<file path="config.mk">
export PLATFORM = ihp-sg13g2
export DESIGN_NAME = mem_access_unit_flat
export DESIGN_NICKNAME = d
export VERILOG_FILES = /design/src/rtl/mem_req_if.sv /design/src/rtl/mem_access_unit.sv /design/src/flat_wrapper.sv
export SDC_FILE = /design/constraint.sdc
export NUM_CORES = 1
export LEC_CHECK = 0
export BUFFER_PORTS_ARGS = -buffer_cell sg13g2_buf_1
export CAP_MARGIN = 30
export CORE_MARGIN = 24
export CORE_UTILIZATION = 61
export CTS_BUF_LIST = sg13g2_buf_8
export CTS_CLUSTER_SIZE = 4
export DETAILED_ROUTE_END_ITERATION = 10
export PLACE_DENSITY = 0.95
export SETUP_SLACK_MARGIN = 0.5
export SYNTH_ARGS = -nofsm -noshare
export SYNTH_HDL_FRONTEND = slang
export SYNTH_SLANG_ARGS = --single-unit
</file>
<file path="constraint.sdc">
create_clock -name clk -period 19.05 [get_ports clk]
set_input_delay 3.81 -clock clk [delete_from_list [all_inputs] [get_ports clk]]
set_output_delay 3.81 -clock clk [all_outputs]
set_load 0.02 [all_outputs]
</file>
<file path="src/rtl/mem_req_if.sv">
// Request/response channel between the execute stage and the load/store sequencer.
// The master side drives the request fields and consumes the one-cycle response pulse.
interface mem_req_if #(
  parameter int unsigned ADDR_W = 64
) ();
  logic              req_valid;
  logic              req_ready;
  logic              req_we;
  logic [1:0]        req_size;
  logic              req_unsigned;
  logic [ADDR_W-1:0] req_addr;
  logic [63:0]       req_wdata;
  logic              resp_valid;
  logic              resp_err;
  logic [63:0]       resp_rdata;

  modport master (
    output req_valid, req_we, req_size, req_unsigned, req_addr, req_wdata,
    input  req_ready, resp_valid, resp_err, resp_rdata
  );

  modport slave (
    input  req_valid, req_we, req_size, req_unsigned, req_addr, req_wdata,
    output req_ready, resp_valid, resp_err, resp_rdata
  );
endinterface

</file>
<file path="src/rtl/mem_access_unit.sv">
// Load/store sequencer in front of DataMemory: one request at a time, read-modify-write for
// sub-doubleword stores, lane extraction with sign/zero extension for loads.
module mem_access_unit #(
  parameter int unsigned ADDR_W = 64
) (
  input  logic              clk,
  input  logic              rst,
  mem_req_if.slave          req,
  output logic [ADDR_W-1:0] Direccion,
  output logic [63:0]       DataWr,
  output logic              DMWr,
  output logic              DMRd,
  input  logic [63:0]       Salida_LeSw
);

  typedef enum logic [2:0] {StIdle, StRd, StCap, StWr, StResp} state_e;

  state_e      state_q, state_d;
  logic        we_q;
  logic [1:0]  size_q;
  logic        unsigned_q;
  logic [2:0]  off_q;
  logic [63:0] wdata_q;

  logic accept;
  logic misaligned;

  function automatic logic [63:0] size_mask(input logic [1:0] size);
    unique case (size)
      2'd0:    return 64'h0000_0000_0000_00ff;
      2'd1:    return 64'h0000_0000_0000_ffff;
      2'd2:    return 64'h0000_0000_ffff_ffff;
      default: return 64'hffff_ffff_ffff_ffff;
    endcase
  endfunction

  function automatic logic [63:0] merge(input logic [63:0] dw, input logic [63:0] wd,
                                        input logic [1:0] size, input logic [2:0] off);
    logic [63:0] m;
    m = size_mask(size) << {off, 3'b000};
    return (dw & ~m) | ((wd << {off, 3'b000}) & m);
  endfunction

  function automatic logic [63:0] extract(input logic [63:0] dw, input logic [1:0] size,
                                          input logic [2:0] off, input logic uns);
    logic [63:0] v;
    v = dw >> {off, 3'b000};
    unique case (size)
      2'd0:    return uns ? {56'd0, v[7:0]}  : {{56{v[7]}}, v[7:0]};
      2'd1:    return uns ? {48'd0, v[15:0]} : {{48{v[15]}}, v[15:0]};
      2'd2:    return uns ? {32'd0, v[31:0]} : {{32{v[31]}}, v[31:0]};
      default: return v;
    endcase
  endfunction

  assign accept = (state_q == StIdle) && req.req_valid;

  always_comb begin
    misaligned = 1'b0;
    unique case (req.req_size)
      2'd0:    misaligned = 1'b0;
      2'd1:    misaligned = req.req_addr[0];
      2'd2:    misaligned = |req.req_addr[1:0];
      default: misaligned = |req.req_addr[2:0];
    endcase
  end

  always_comb begin
    state_d = state_q;
    case (state_q)
      StIdle: begin
        if (req.req_valid) begin
          if (misaligned)                                state_d = StResp;
          else if (req.req_we && req.req_size == 2'd3)   state_d = StWr;
          else                                           state_d = StRd;
        end
      end
      StRd:    state_d = StCap;
      StCap:   state_d = we_q ? StWr : StResp;
      StWr:    state_d = StResp;
      StResp:  state_d = StIdle;
      default: state_d = StIdle;
    endcase
  end

  // Memory strobes and handshake are pure state decodes, so reset kills them immediately.
  assign DMRd           = (state_q == StRd) || (state_q == StCap);
  assign DMWr           = (state_q == StWr);
  assign req.resp_valid = (state_q == StResp);
  assign req.req_ready  = (state_q == StIdle) && !rst;

  always_ff @(posedge clk or posedge rst) begin
    if (rst) begin
      state_q        <= StIdle;
      we_q           <= 1'b0;
      size_q         <= 2'd0;
      unsigned_q     <= 1'b0;
      off_q          <= 3'd0;
      wdata_q        <= '0;
      Direccion      <= '0;
      DataWr         <= '0;
      req.resp_err   <= 1'b0;
      req.resp_rdata <= '0;
    end else begin
      state_q <= state_d;
      if (accept) begin
        we_q       <= req.req_we;
        size_q     <= req.req_size;
        unsigned_q <= req.req_unsigned;
        off_q      <= req.req_addr[2:0];
        wdata_q    <= req.req_wdata;
        // Errored requests leave the memory-side registers untouched.
        if (!misaligned) Direccion <= {req.req_addr[ADDR_W-1:3], 3'b000};
        if (!misaligned && req.req_we && req.req_size == 2'd3) DataWr <= req.req_wdata;
      end
      if (state_q == StCap && we_q) DataWr <= merge(Salida_LeSw, wdata_q, size_q, off_q);
      // Response fields live for exactly the single RESP cycle.
      req.resp_err   <= accept && misaligned;
      req.resp_rdata <= (state_q == StCap && !we_q) ?
                        extract(Salida_LeSw, size_q, off_q, unsigned_q) : '0;
    end
  end

endmodule

</file>
<file path="src/flat_wrapper.sv">
// flat-port wrapper written by rule: the top's interface ports become plain ports
module mem_access_unit_flat 
#(
  parameter int unsigned ADDR_W = 64
)
  (clk, rst, Direccion, DataWr, DMWr, DMRd, Salida_LeSw, req_req_valid, req_req_we, req_req_size, req_req_unsigned, req_req_addr, req_req_wdata, req_req_ready, req_resp_valid, req_resp_err, req_resp_rdata);
  mem_req_if #(.ADDR_W(ADDR_W)) req_i ();
  input  logic clk;
  input  logic rst;
  output logic [ADDR_W-1:0] Direccion;
  output logic [63:0] DataWr;
  output logic DMWr;
  output logic DMRd;
  input  logic [63:0] Salida_LeSw;
  input wire logic [$bits(req_i.req_valid)-1:0] req_req_valid;
  input wire logic [$bits(req_i.req_we)-1:0] req_req_we;
  input wire logic [$bits(req_i.req_size)-1:0] req_req_size;
  input wire logic [$bits(req_i.req_unsigned)-1:0] req_req_unsigned;
  input wire logic [$bits(req_i.req_addr)-1:0] req_req_addr;
  input wire logic [$bits(req_i.req_wdata)-1:0] req_req_wdata;
  output wire logic [$bits(req_i.req_ready)-1:0] req_req_ready;
  output wire logic [$bits(req_i.resp_valid)-1:0] req_resp_valid;
  output wire logic [$bits(req_i.resp_err)-1:0] req_resp_err;
  output wire logic [$bits(req_i.resp_rdata)-1:0] req_resp_rdata;
  assign req_i.req_valid = req_req_valid;
  assign req_i.req_we = req_req_we;
  assign req_i.req_size = req_req_size;
  assign req_i.req_unsigned = req_req_unsigned;
  assign req_i.req_addr = req_req_addr;
  assign req_i.req_wdata = req_req_wdata;
  assign req_req_ready = req_i.req_ready;
  assign req_resp_valid = req_i.resp_valid;
  assign req_resp_err = req_i.resp_err;
  assign req_resp_rdata = req_i.resp_rdata;
  mem_access_unit #(.ADDR_W(ADDR_W)) u_core (.clk(clk), .rst(rst), .req(req_i), .Direccion(Direccion), .DataWr(DataWr), .DMWr(DMWr), .DMRd(DMRd), .Salida_LeSw(Salida_LeSw));
endmodule
</file>
==> impl_metrics.py, run 1 <==
metrics = {
    "setup_path": {
        "worstPathRequired_ns": 15.24,
        "crit_chain": "buf_1 -> inv_1 -> and2_1 -> buf_1",
        "cp_max_fo": 7,
        "critPathSlowestCell": "inv_1",
        "worst-path-buf-inv": 3,
        "cp-start-kind": "input pin",
        "cpMostUsedCell": "buf_1",
        "r2r_cells": 12,
        "critPathTopFamily": "buffers and inverters",
        "reg2reg_from": "u_core.off_q[0]$_DFFE_PP0P_",
        "crit_type": "input pin to primary output",
        "cp.arrival_ns": 4.29,
        "critPathMaxStageDelay_ns": 0.15,
        "crit_start": "rst",
        "reg2reg_to": "u_core.DataWr[41]$_DFFE_PP0P_",
        "end_kind": "primary output",
        "r2r_slack_ns": 16.34,
    },
    "sta": {
        "finalSetupViolCount": 0,
        "worst_pin_slew_ns": 0.657,
        "tns_ns": 0,
        "drv_fanout": 1,
        "maxSlewViolCount": 0,
        "final.min_clock_period_ns": 8.10,
        "post-route-period-util_pct": 42.5,
        "rsz0062_at_grt": "false",
        "hold_violations": 0,
        "max_freq_mhz": 123,
        "skew_ns": 0.0156,
        "hold-worst-slack_ns": 0.315,
        "worst_slack_ns": 10.95,
        "slew-limit-headroom_pct": 73.8,
    },
    "cells_and_area": {
        "fin_nets": 2082,
        "antenna_cells": 0,
        "drive_gt1_share_pct": 6.23,
        "seq_area_um2": 12900,
        "fill_cells": 1831,
        "stdcell_area_um2": 32600,
        "stdcell_count": 1895,
        "area_delta_synth_final_pct": 14.7,
        "multi_input_area_um2": 13100,
        "fin_util_pct": 71.5,
    },
    "floorplan": {
        "num_rows": 56,
        "die_w_um": 264,
        "num_tap_cells": 0,
        "io_pins": 396,
        "core_area_um2": 45600,
        "fp.dieH_um": 264,
        "initial_core_util_pct": 62.4,
        "die-area_um2": 69700,
    },
    "hold_path": {
        "whs_endpoint": "u_core.Direccion[43]$_DFFE_PP0P_",
        "hp-start": "u_core.Direccion[43]$_DFFE_PP0P_",
        "worst_hold_path_type": "register to register",
        "whs_path_depth": 1,
    },
    "yosys": {
        "synth_mux_area_share_pct": 29.1,
        "synth_most_common_cell": "mux2_1",
        "synth_xor_xnor_area_share_pct": 0.0510,
        "synth_cell_types": 35,
        "synth_warnings": 1,
        "yosysTopAreaCell": "dfrbpq_1",
        "synthesis.instances": 1406,
        "synth_comb_area_leader": "multiplexers",
        "synth_top_cell_area_share_pct": 45.5,
        "synth_compound_area_share_pct": 9.56,
        "ys_seq_elements": 264,
        "synth_area_leaders": "dfrbpq_1 45%, mux2_1 23%, mux4_1 6.0%",
        "ys_seq_area_share_pct": 45.5,
        "ys.flop_type": "dfrbpq_1",
        "syn_area_um2": 28500,
        "synth_commonest_cells": "360 x mux2_1, 264 x dfrbpq_1, 120 x a21oi_1, 91 x nand2_1, 87 x buf_1",
        "synth.avg_cell_area_um2": 20.2,
        "synthSimpleGateAreaFrac_pct": 7.21,
    },
    "clock_tree": {
        "cts_setup_buffers": 0,
        "clockBufferDepth": 3,
        "clk_latency_ns": 0.33,
        "htree_levels": 4,
        "cts_tree": "built",
        "cts_resized": 0,
        "cts_hold_buffers": 0,
        "clockRootBuffer": "buf_8",
        "numCtsBuffers": 83,
        "clkSlewWorstSetupHoldPaths_ns": 0.02,
        "cts_sinks": 264,
    },
    "pwr": {
        "power.leakage_nw": 1090,
        "comb_power_share_pct": 41.0,
        "peakVddDrop_v": 0.00199,
        "swShare_pct": 33.0,
        "p_per_area_nw_per_um2": 91.0,
        "p_int_mw": 1.99,
        "power_frac_seq_pct": 40.3,
        "p_sw_uw": 979,
        "power_mw": 2.97,
        "pwr-share-clk_pct": 18.7,
    },
    "grt": {
        "overflow": 0,
        "antenna_found_initial": 0,
        "grt_start_max_net_pins": 17,
        "grt_pass1_wl_um": 114000,
        "grt_pass1_vias": 13400,
        "track_usage_pct": 14.8,
    },
    "detailed_routing": {
        "vias": 14000,
        "routed_wl_um": 81000,
        "vias_per_cell": 7.40,
        "drc": 0,
        "dr.pass1.iters": 5,
        "drt_iter0_markers": 1491,
        "wl_per_cell_um": 42.8,
        "ant_nets": 0,
    },
    "placed_design": {
        "place.gp.congestion": 0.638,
        "io_buffers": 392,
        "place_ws_ns": 10.96,
        "dp_hpwl_um": 64300,
        "placedInstanceArea_um2": 30300,
        "placed_cells": 1798,
    },
    "job": {
        "cap_violations": 0,
    },
    "run_status": {
        "violations": "max-fanout violations",
        "status": "finished, violations left",
    },
}
-- metal layers --
metal | vias up | global-route usage (%) | wire, µm
Metal1 | 6217 | - | -
Metal2 | 6680 | 36.1 | 36300
Metal3 | 1083 | 22.9 | 35700
Metal4 | 52 | 1.61 | 8330
Metal5 | - | 0.194 | 696
-- state kept, by name, indices dropped and copies added, names as in the netlist --
register	count
u_core.unsigned_q	1
u_core.Direccion	61
u_core.wdata_q	64
u_core.we_q	1
u_core.state_q	3
u_core.size_q	2
u_core.req.resp_rdata	64
u_core.DataWr	64
u_core.off_q	3
u_core.req.resp_err	1
-- cells in the final DEF, fill, tap and decap left out, types with 15 or more instances in the layout --
master	count
a21oi_1	120
a22oi_1	51
and2_1	35
buf_1	587
buf_8	97
dfrbpq_1	264
mux2_1	360
mux4_1	45
nand2_1	91
nand2b_1	20
nand3_1	15
nor2_1	36
o21ai_1	80
or2_1	19
-- worst max path at each step --
stage / end / slack [ns] / cells past startpoint
3_5_place_dp: req_req_ready / 10.96 / 4
5_1_grt: req_req_ready / 10.91 / 4
6_report: req_req_ready / 10.95 / 4
2_1_floorplan: req_req_ready / 7.07 / 2
3_3_place_gp: req_req_ready / 10.98 / 4
4_1_cts: req_req_ready / 10.96 / 4
-- cells by family after synthesis --
kind of cell              after synthesis
muxes                                 406
AOI/OAI and AO/OA                     276
DFF                                   264
xor gates and xnor gates                1
and+or+nand+nor                       247
other                                   1
buffers and inverters                 211
-- area by class of cell --
cell class	count	share of cell area (%)
Multi-Input combinational cell	930	40.0
Sequential cell	264	39.6
Timing Repair Buffer	587	13.1
Clock buffer	97	7.01
Inverter	14	0.245
Tie cell	3	0.0667
-- power by group through the flow --
stage | registers [mW] | clock network [mW] | logic, mW
after floorplan | 1.21 | 0 | 0.887
after global placement | 1.18 | 0 | 1.13
after detailed placement | 1.19 | 0 | 1.17
after CTS | 1.19 | 0.554 | 1.19
after global routing | 1.21 | 0.579 | 1.28
final | 1.20 | 0.556 | 1.22
No activity file was read; power rests on OpenSTA's default activity.
==> inputs of run 2 (changes only) <==
--- a/config.mk
+++ b/config.mk
@@ -8,11 +8,11 @@
 export BUFFER_PORTS_ARGS = -buffer_cell sg13g2_buf_1
 export CAP_MARGIN = 30
 export CORE_MARGIN = 24
-export CORE_UTILIZATION = 61
+export CORE_UTILIZATION = 57
 export CTS_BUF_LIST = sg13g2_buf_8
 export CTS_CLUSTER_SIZE = 4
 export DETAILED_ROUTE_END_ITERATION = 10
-export PLACE_DENSITY = 0.95
+export PLACE_DENSITY = 0.9
 export SETUP_SLACK_MARGIN = 0.5
 export SYNTH_ARGS = -nofsm -noshare
 export SYNTH_HDL_FRONTEND = slang
==> constraint.sdc (replaced) <==
create_clock -name clk -period 8.1 [get_ports clk]
set_input_delay 1.62 -clock clk [delete_from_list [all_inputs] [get_ports clk]]
set_output_delay 1.62 -clock clk [all_outputs]
set_load 0.02 [all_outputs]
==> impl_metrics.py, run 2 (synthesized netlist as in run 1, its figures left out) <==
metrics = {
    "clock_tree": {
        "htree_levels": 4,
        "cts_hold_buffers": 0,
        "clkSlewWorstSetupHoldPaths_ns": 0.02,
        "cts_resized": 0,
        "cts_setup_buffers": 0,
        "clockBufferDepth": 3,
        "clockRootBuffer": "buf_8",
        "cts_tree": "built",
        "clk_latency_ns": 0.33,
        "numCtsBuffers": 83,
        "cts_sinks": 264,
    },
    "sta": {
        "worst_slack_ns": 4.32,
        "final.min_clock_period_ns": 3.78,
        "rsz0062_at_grt": "false",
        "hold-worst-slack_ns": 0.315,
        "drv_fanout": 1,
        "skew_ns": 0.0125,
        "post-route-period-util_pct": 46.6,
        "slew-limit-headroom_pct": 76.3,
        "maxSlewViolCount": 0,
        "worst_pin_slew_ns": 0.594,
        "finalSetupViolCount": 0,
        "max_freq_mhz": 265,
        "tns_ns": 0,
        "hold_violations": 0,
    },
    "pwr": {
        "p_per_area_nw_per_um2": 213,
        "peakVddDrop_v": 0.00491,
        "power.leakage_nw": 1280,
        "power_mw": 6.95,
    },
    "placed_design": {
        "place_ws_ns": 4.10,
        "place.gp.congestion": 0.678,
        "placed_cells": 1795,
        "io_buffers": 392,
        "dp_hpwl_um": 65700,
        "placedInstanceArea_um2": 30300,
    },
    "floorplan": {
        "io_pins": 396,
        "num_rows": 58,
        "die-area_um2": 73700,
        "initial_core_util_pct": 58.2,
        "num_tap_cells": 0,
        "fp.dieH_um": 271,
        "core_area_um2": 48900,
        "die_w_um": 271,
    },
    "grt": {
        "grt_pass1_wl_um": 115000,
        "overflow": 0,
        "grt_pass1_vias": 13400,
        "track_usage_pct": 14.2,
        "antenna_found_initial": 0,
        "grt_start_max_net_pins": 17,
    },
    "cells_and_area": {
        "stdcell_count": 1892,
        "fin_util_pct": 66.7,
        "stdcell_area_um2": 32600,
        "layout_common_cells": "584 x buf_1, 360 x mux2_1, 264 x dfrbpq_1, 120 x a21oi_1, 97 x buf_8",
        "antenna_cells": 0,
        "drive_gt1_share_pct": 6.24,
        "mostFrequentLayoutCell": "buf_1",
        "reg_top3": "u_core.DataWr x64, u_core.req.resp_rdata x64, u_core.wdata_q x64",
        "fill_cells": 2135,
        "area_delta_synth_final_pct": 14.6,
        "fin_nets": 2079,
    },
    "setup_path": {
        "cpMostUsedCell": "buf_1",
        "cp.arrival_ns": 2.16,
        "cp-start-kind": "input pin",
        "critPathMaxStageDelay_ns": 0.18,
        "worstPathRequired_ns": 6.48,
        "critPathTopFamily": "buffers and inverters",
        "cp_max_fo": 7,
        "end_kind": "primary output",
        "crit_chain": "buf_1 -> inv_1 -> and2_1 -> buf_1",
        "crit_type": "input pin to primary output",
        "worst-path-buf-inv": 3,
        "critPathSlowestCell": "inv_1",
    },
    "run_status": {
        "status": "finished, violations left",
        "violations": "max-fanout violations",
    },
    "detailed_routing": {
        "ant_nets": 0,
        "drc": 0,
        "wl_per_cell_um": 43.0,
        "vias": 13700,
        "drt_iter0_markers": 1332,
        "dr.pass1.iters": 5,
        "vias_per_cell": 7.27,
        "routed_wl_um": 81400,
    },
    "job": {
        "cap_violations": 0,
    },
    "hold_path": {
        "worst_hold_path_type": "register to register",
    },
}
## run 2: changes by cell type in the layout (fill, tap and decap cells not counted), sizes merged
| cell | change |
|---|---|
| buf | -3 |
## run 2: path summary, 6_finish.rpt
kind | startpoint | to | slack [ns] | cells after the start
worst min register to register | u_core.Direccion[54]$_DFFE_PP0P_ | u_core.Direccion[54]$_DFFE_PP0P_ | 0.32 | 1
worst min-delay path | u_core.Direccion[54]$_DFFE_PP0P_ | u_core.Direccion[54]$_DFFE_PP0P_ | 0.32 | 1
worst max-delay path | rst | req_req_ready | 4.32 | 4
worst max register to register | u_core.off_q[0]$_DFFE_PP0P_ | u_core.DataWr[52]$_DFFE_PP0P_ | 5.53 | 12
max in group asynchronous | rst | u_core.wdata_q[28]$_DFFE_PP0P_ | 4.97 | 8
min in group asynchronous | rst | u_core.Direccion[60]$_DFFE_PP0P_ | 1.69 | 2
## run 2: power breakdown
group / switching [mW] / total, mW / internal [mW]
registers: 0.319 / 2.81 / 2.49
clock network: 0.435 / 1.31 / 0.873
logic: 1.51 / 2.83 / 1.32
## run 2: area by class of cell
| type | instances | area [µm²] | area share (%) |
|---|---|---|---|
| inverter | 14 | 79.8 | 0.245 |
| sequential | 264 | 12900 | 39.7 |
| timing repair buffer | 584 | 4240 | 13.0 |
| multi-input combinational | 930 | 13100 | 40.0 |
| clock buffer | 97 | 2290 | 7.01 |
| tie | 3 | 21.8 | 0.0668 |
## run 2: worst register-to-register path: stages, from the launching register on
cell      delay (ns)
dfrbpq_1        0.22
buf_1           0.21
buf_1           0.20
buf_1           0.17
buf_1           0.23
buf_1           0.26
buf_1           0.23
buf_1           0.21
mux4_1          0.26
nand2_1         0.07
o21ai_1         0.07
mux2_1          0.18
mux2_1          0.13
## run 2: routing by layer
layer	vias up	wire length [µm]	GRT usage [%]	part of all wire, %
Metal1	6203	-	-	-
Metal2	6572	36700	33.6	45
Metal4	49	6960	1.29	8.5
Metal5	-	536	0.165	0.66
Metal3	924	37200	22.7	46
==> inputs of run 3 (changes only) <==
--- a/config.mk
+++ b/config.mk
@@ -5,10 +5,11 @@
 export SDC_FILE = /design/constraint.sdc
 export NUM_CORES = 1
 export LEC_CHECK = 0
+export ABC_AREA = 1
 export BUFFER_PORTS_ARGS = -buffer_cell sg13g2_buf_1
 export CAP_MARGIN = 30
 export CORE_MARGIN = 24
-export CORE_UTILIZATION = 57
+export CORE_UTILIZATION = 56
 export CTS_BUF_LIST = sg13g2_buf_8
 export CTS_CLUSTER_SIZE = 4
 export DETAILED_ROUTE_END_ITERATION = 10
==> constraint.sdc (replaced) <==
create_clock -name clk -period 3.8 [get_ports clk]
set_input_delay 0.76 -clock clk [delete_from_list [all_inputs] [get_ports clk]]
set_output_delay 0.76 -clock clk [all_outputs]
set_load 0.02 [all_outputs]
==> impl_metrics.py, run 3 <==
metrics = {
    "clock_tree": {
        "cts_hold_buffers": 0,
        "clk_latency_ns": 0.34,
        "cts_resized": 0,
        "clockRootBuffer": "buf_8",
        "clkSlewWorstSetupHoldPaths_ns": 0.02,
        "cts_tree": "built",
        "cts_sinks": 264,
        "htree_levels": 4,
        "clockBufferDepth": 3,
        "cts_setup_buffers": 0,
        "numCtsBuffers": 83,
    },
    "detailed_routing": {
        "vias": 15400,
        "dr.pass1.iters": 5,
        "drc": 0,
        "ant_nets": 0,
        "drt_iter0_markers": 1451,
        "routed_wl_um": 80600,
        "wl_per_cell_um": 34.8,
        "vias_per_cell": 6.65,
    },
    "placed_design": {
        "dp_hpwl_um": 66300,
        "place.gp.congestion": 0.629,
        "place_ws_ns": 1.19,
        "placed_cells": 2218,
        "io_buffers": 392,
    },
    "run_status": {
        "violations": "max-fanout violations",
        "status": "finished, violations left",
    },
    "cells_and_area": {
        "reg_top3": "u_core.DataWr x64, u_core.req.resp_rdata x64, u_core.wdata_q x64",
        "area_delta_synth_final_pct": 18.9,
        "layout_common_cells": "598 x buf_1, 363 x nand2_1, 264 x dfrbpq_1, 204 x o21ai_1, 136 x a21oi_1",
        "fin_nets": 2502,
        "antenna_cells": 0,
        "fin_util_pct": 67.7,
        "mostFrequentLayoutCell": "buf_1",
        "drive_gt1_share_pct": 8.42,
        "stdcell_count": 2315,
    },
    "yosys": {
        "synth_warnings": 1,
        "synthesis.instances": 1744,
        "ys_seq_area_share_pct": 48.3,
        "synth_most_common_cell": "nand2_1",
        "synth_area_leaders": "dfrbpq_1 48%, nand2_1 9.8%, o21ai_1 6.9%",
        "yosysTopAreaCell": "dfrbpq_1",
        "syn_area_um2": 26800,
        "synth_commonest_cells": "363 x nand2_1, 264 x dfrbpq_1, 204 x o21ai_1, 136 x a21oi_1",
        "ys.flop_type": "dfrbpq_1",
        "synth.avg_cell_area_um2": 15.3,
        "ys_seq_elements": 264,
        "synth_top_cell_area_share_pct": 48.3,
        "synth_cell_types": 29,
    },
    "setup_path": {
        "critPathSlowestCell": "buf_1",
        "worstPathRequired_ns": 4.00,
        "crit_type": "input pin to register",
        "end_kind": "register",
        "cp-start-kind": "input pin",
        "crit_chain": "buf_1 -> nor2_1 -> nand2_1 -> nor2_1 -> nand2_2 -> nand2_2 -> buf_1 -> buf_1 -> buf_1 -> buf_1 -> buf_1 -> nor2_1 -> a21oi_1",
        "cpMostUsedCell": "buf_1",
        "cp_max_fo": 8,
        "cp.arrival_ns": 2.55,
        "critPathMaxStageDelay_ns": 0.20,
    },
    "floorplan": {
        "die_w_um": 267,
        "core_area_um2": 47100,
        "initial_core_util_pct": 56.9,
        "io_pins": 396,
        "die-area_um2": 71100,
        "num_rows": 57,
        "fp.dieH_um": 267,
        "num_tap_cells": 0,
    },
    "grt": {
        "track_usage_pct": 14.4,
        "grt_start_max_net_pins": 17,
        "antenna_found_initial": 0,
        "grt_util_metal4_pct": 1.69,
        "grt_pass1_wl_um": 117000,
        "grt.metal3_usage_pct": 22.6,
        "grt_pass1_vias": 14900,
        "top_usage_layer": "Metal2",
        "overflow": 0,
        "grtUsagemetal2_pct": 34.9,
    },
    "pwr": {
        "peakVddDrop_v": 0.0116,
        "power.leakage_nw": 1170,
        "p_per_area_nw_per_um2": 430,
    },
    "sta": {
        "max_freq_mhz": 426,
        "worst_slack_ns": 1.45,
        "hold_violations": 0,
        "drv_fanout": 1,
        "slew-limit-headroom_pct": 82.4,
        "worst_pin_slew_ns": 0.442,
        "finalSetupViolCount": 0,
        "skew_ns": 0.0172,
        "final.min_clock_period_ns": 2.35,
        "post-route-period-util_pct": 61.8,
        "maxSlewViolCount": 0,
        "tns_ns": 0,
        "rsz0062_at_grt": "false",
    },
    "hold_path": {
        "worst_hold_path_type": "register to register",
    },
    "job": {
        "cap_violations": 0,
    },
}
run 3: changes by cell type in the layout (fill, tap and decap cells not counted), moves of 15 or more:
cell and change:
nand2_1 +272, and2_1 -35, nand3_1 +100, mux2_1 -270, mux4_1 -45, nor2_1 +79, inv_1 +92, or2_1 -19
nor2b_2 +15, nor2_2 +47, a21oi_1 +16, o21ai_1 +124
run 3: cell families (layout without fill, tap and decap cells):
| logic type | count (synthesis) | in the layout | synth area share, % |
|---|---|---|---|
| AO/OA/AOI/OAI | 411 | 411 | 14.7 |
| buffers and inverters | 247 | 816 | 8.58 |
| flip-flops | 264 | 264 | 48.3 |
| multiplexers | 90 | 90 | 6.10 |
| other | 1 | 3 | 0.0271 |
| AND/OR/NAND/NOR | 731 | 731 | 22.3 |
run 3: cell type report:
cell class	count	area (µm²)
clock buffers	97	2290
fillers	2238	15200
repair buffers	599	4350
multi-input cells	1232	11500
flip-flops and latches	264	12900
inverters	120	715
tie cells	3	21.8
run 3: power by group:
part,switching (mW),internal (mW)
Clock,0.945,1.86
Sequential,0.437,5.31
Combinational,3.45,1.68
Total,4.83,8.85
run 3: critical path, delay by kind of cell:
kind / cells / cell delay (ns)
buffers and inverters: 6 / 1.03
and+or+nand+nor: 6 / 0.66
AOI/OAI and AO/OA: 1 / 0.09
run 3: worst paths after layout:
check                                                   start  depth (start not counted)  slack, ns                        endpoint
worst max-delay path                          req_req_addr[0]                         13       1.45   u_core.DataWr[24]$_DFFE_PP0P_
worst min-delay path            u_core.DataWr[42]$_DFFE_PP0P_                          2       0.29   u_core.DataWr[42]$_DFFE_PP0P_
worst max register to register    u_core.off_q[0]$_DFFE_PP0P_                         16       1.55   u_core.DataWr[55]$_DFFE_PP0P_
worst min register to register  u_core.DataWr[42]$_DFFE_PP0P_                          2       0.29   u_core.DataWr[42]$_DFFE_PP0P_
max in group asynchronous                                 rst                          6       2.12    u_core.DataWr[4]$_DFFE_PP0P_
min in group asynchronous                                 rst                          3       0.86  u_core.wdata_q[60]$_DFFE_PP0P_
run 3: metal layers:
metal | wire length, µm | vias to the layer above
Metal2 | 36400 | 7125
Metal3 | 35700 | 1088
Metal5 | 290 | -
Metal4 | 8220 | 41
Metal1 | - | 7143
run 3: stage by stage:
stage               hold WS, ns  power, mW  instance area (µm²)
floorplan                 0.289       9.35                26800
global placement          0.285       10.5                29500
detailed placement        0.287       10.7                29500
CTS                       0.294       13.5                31800
global route              0.314       14.3                31800
finish                    0.292       13.7                31800
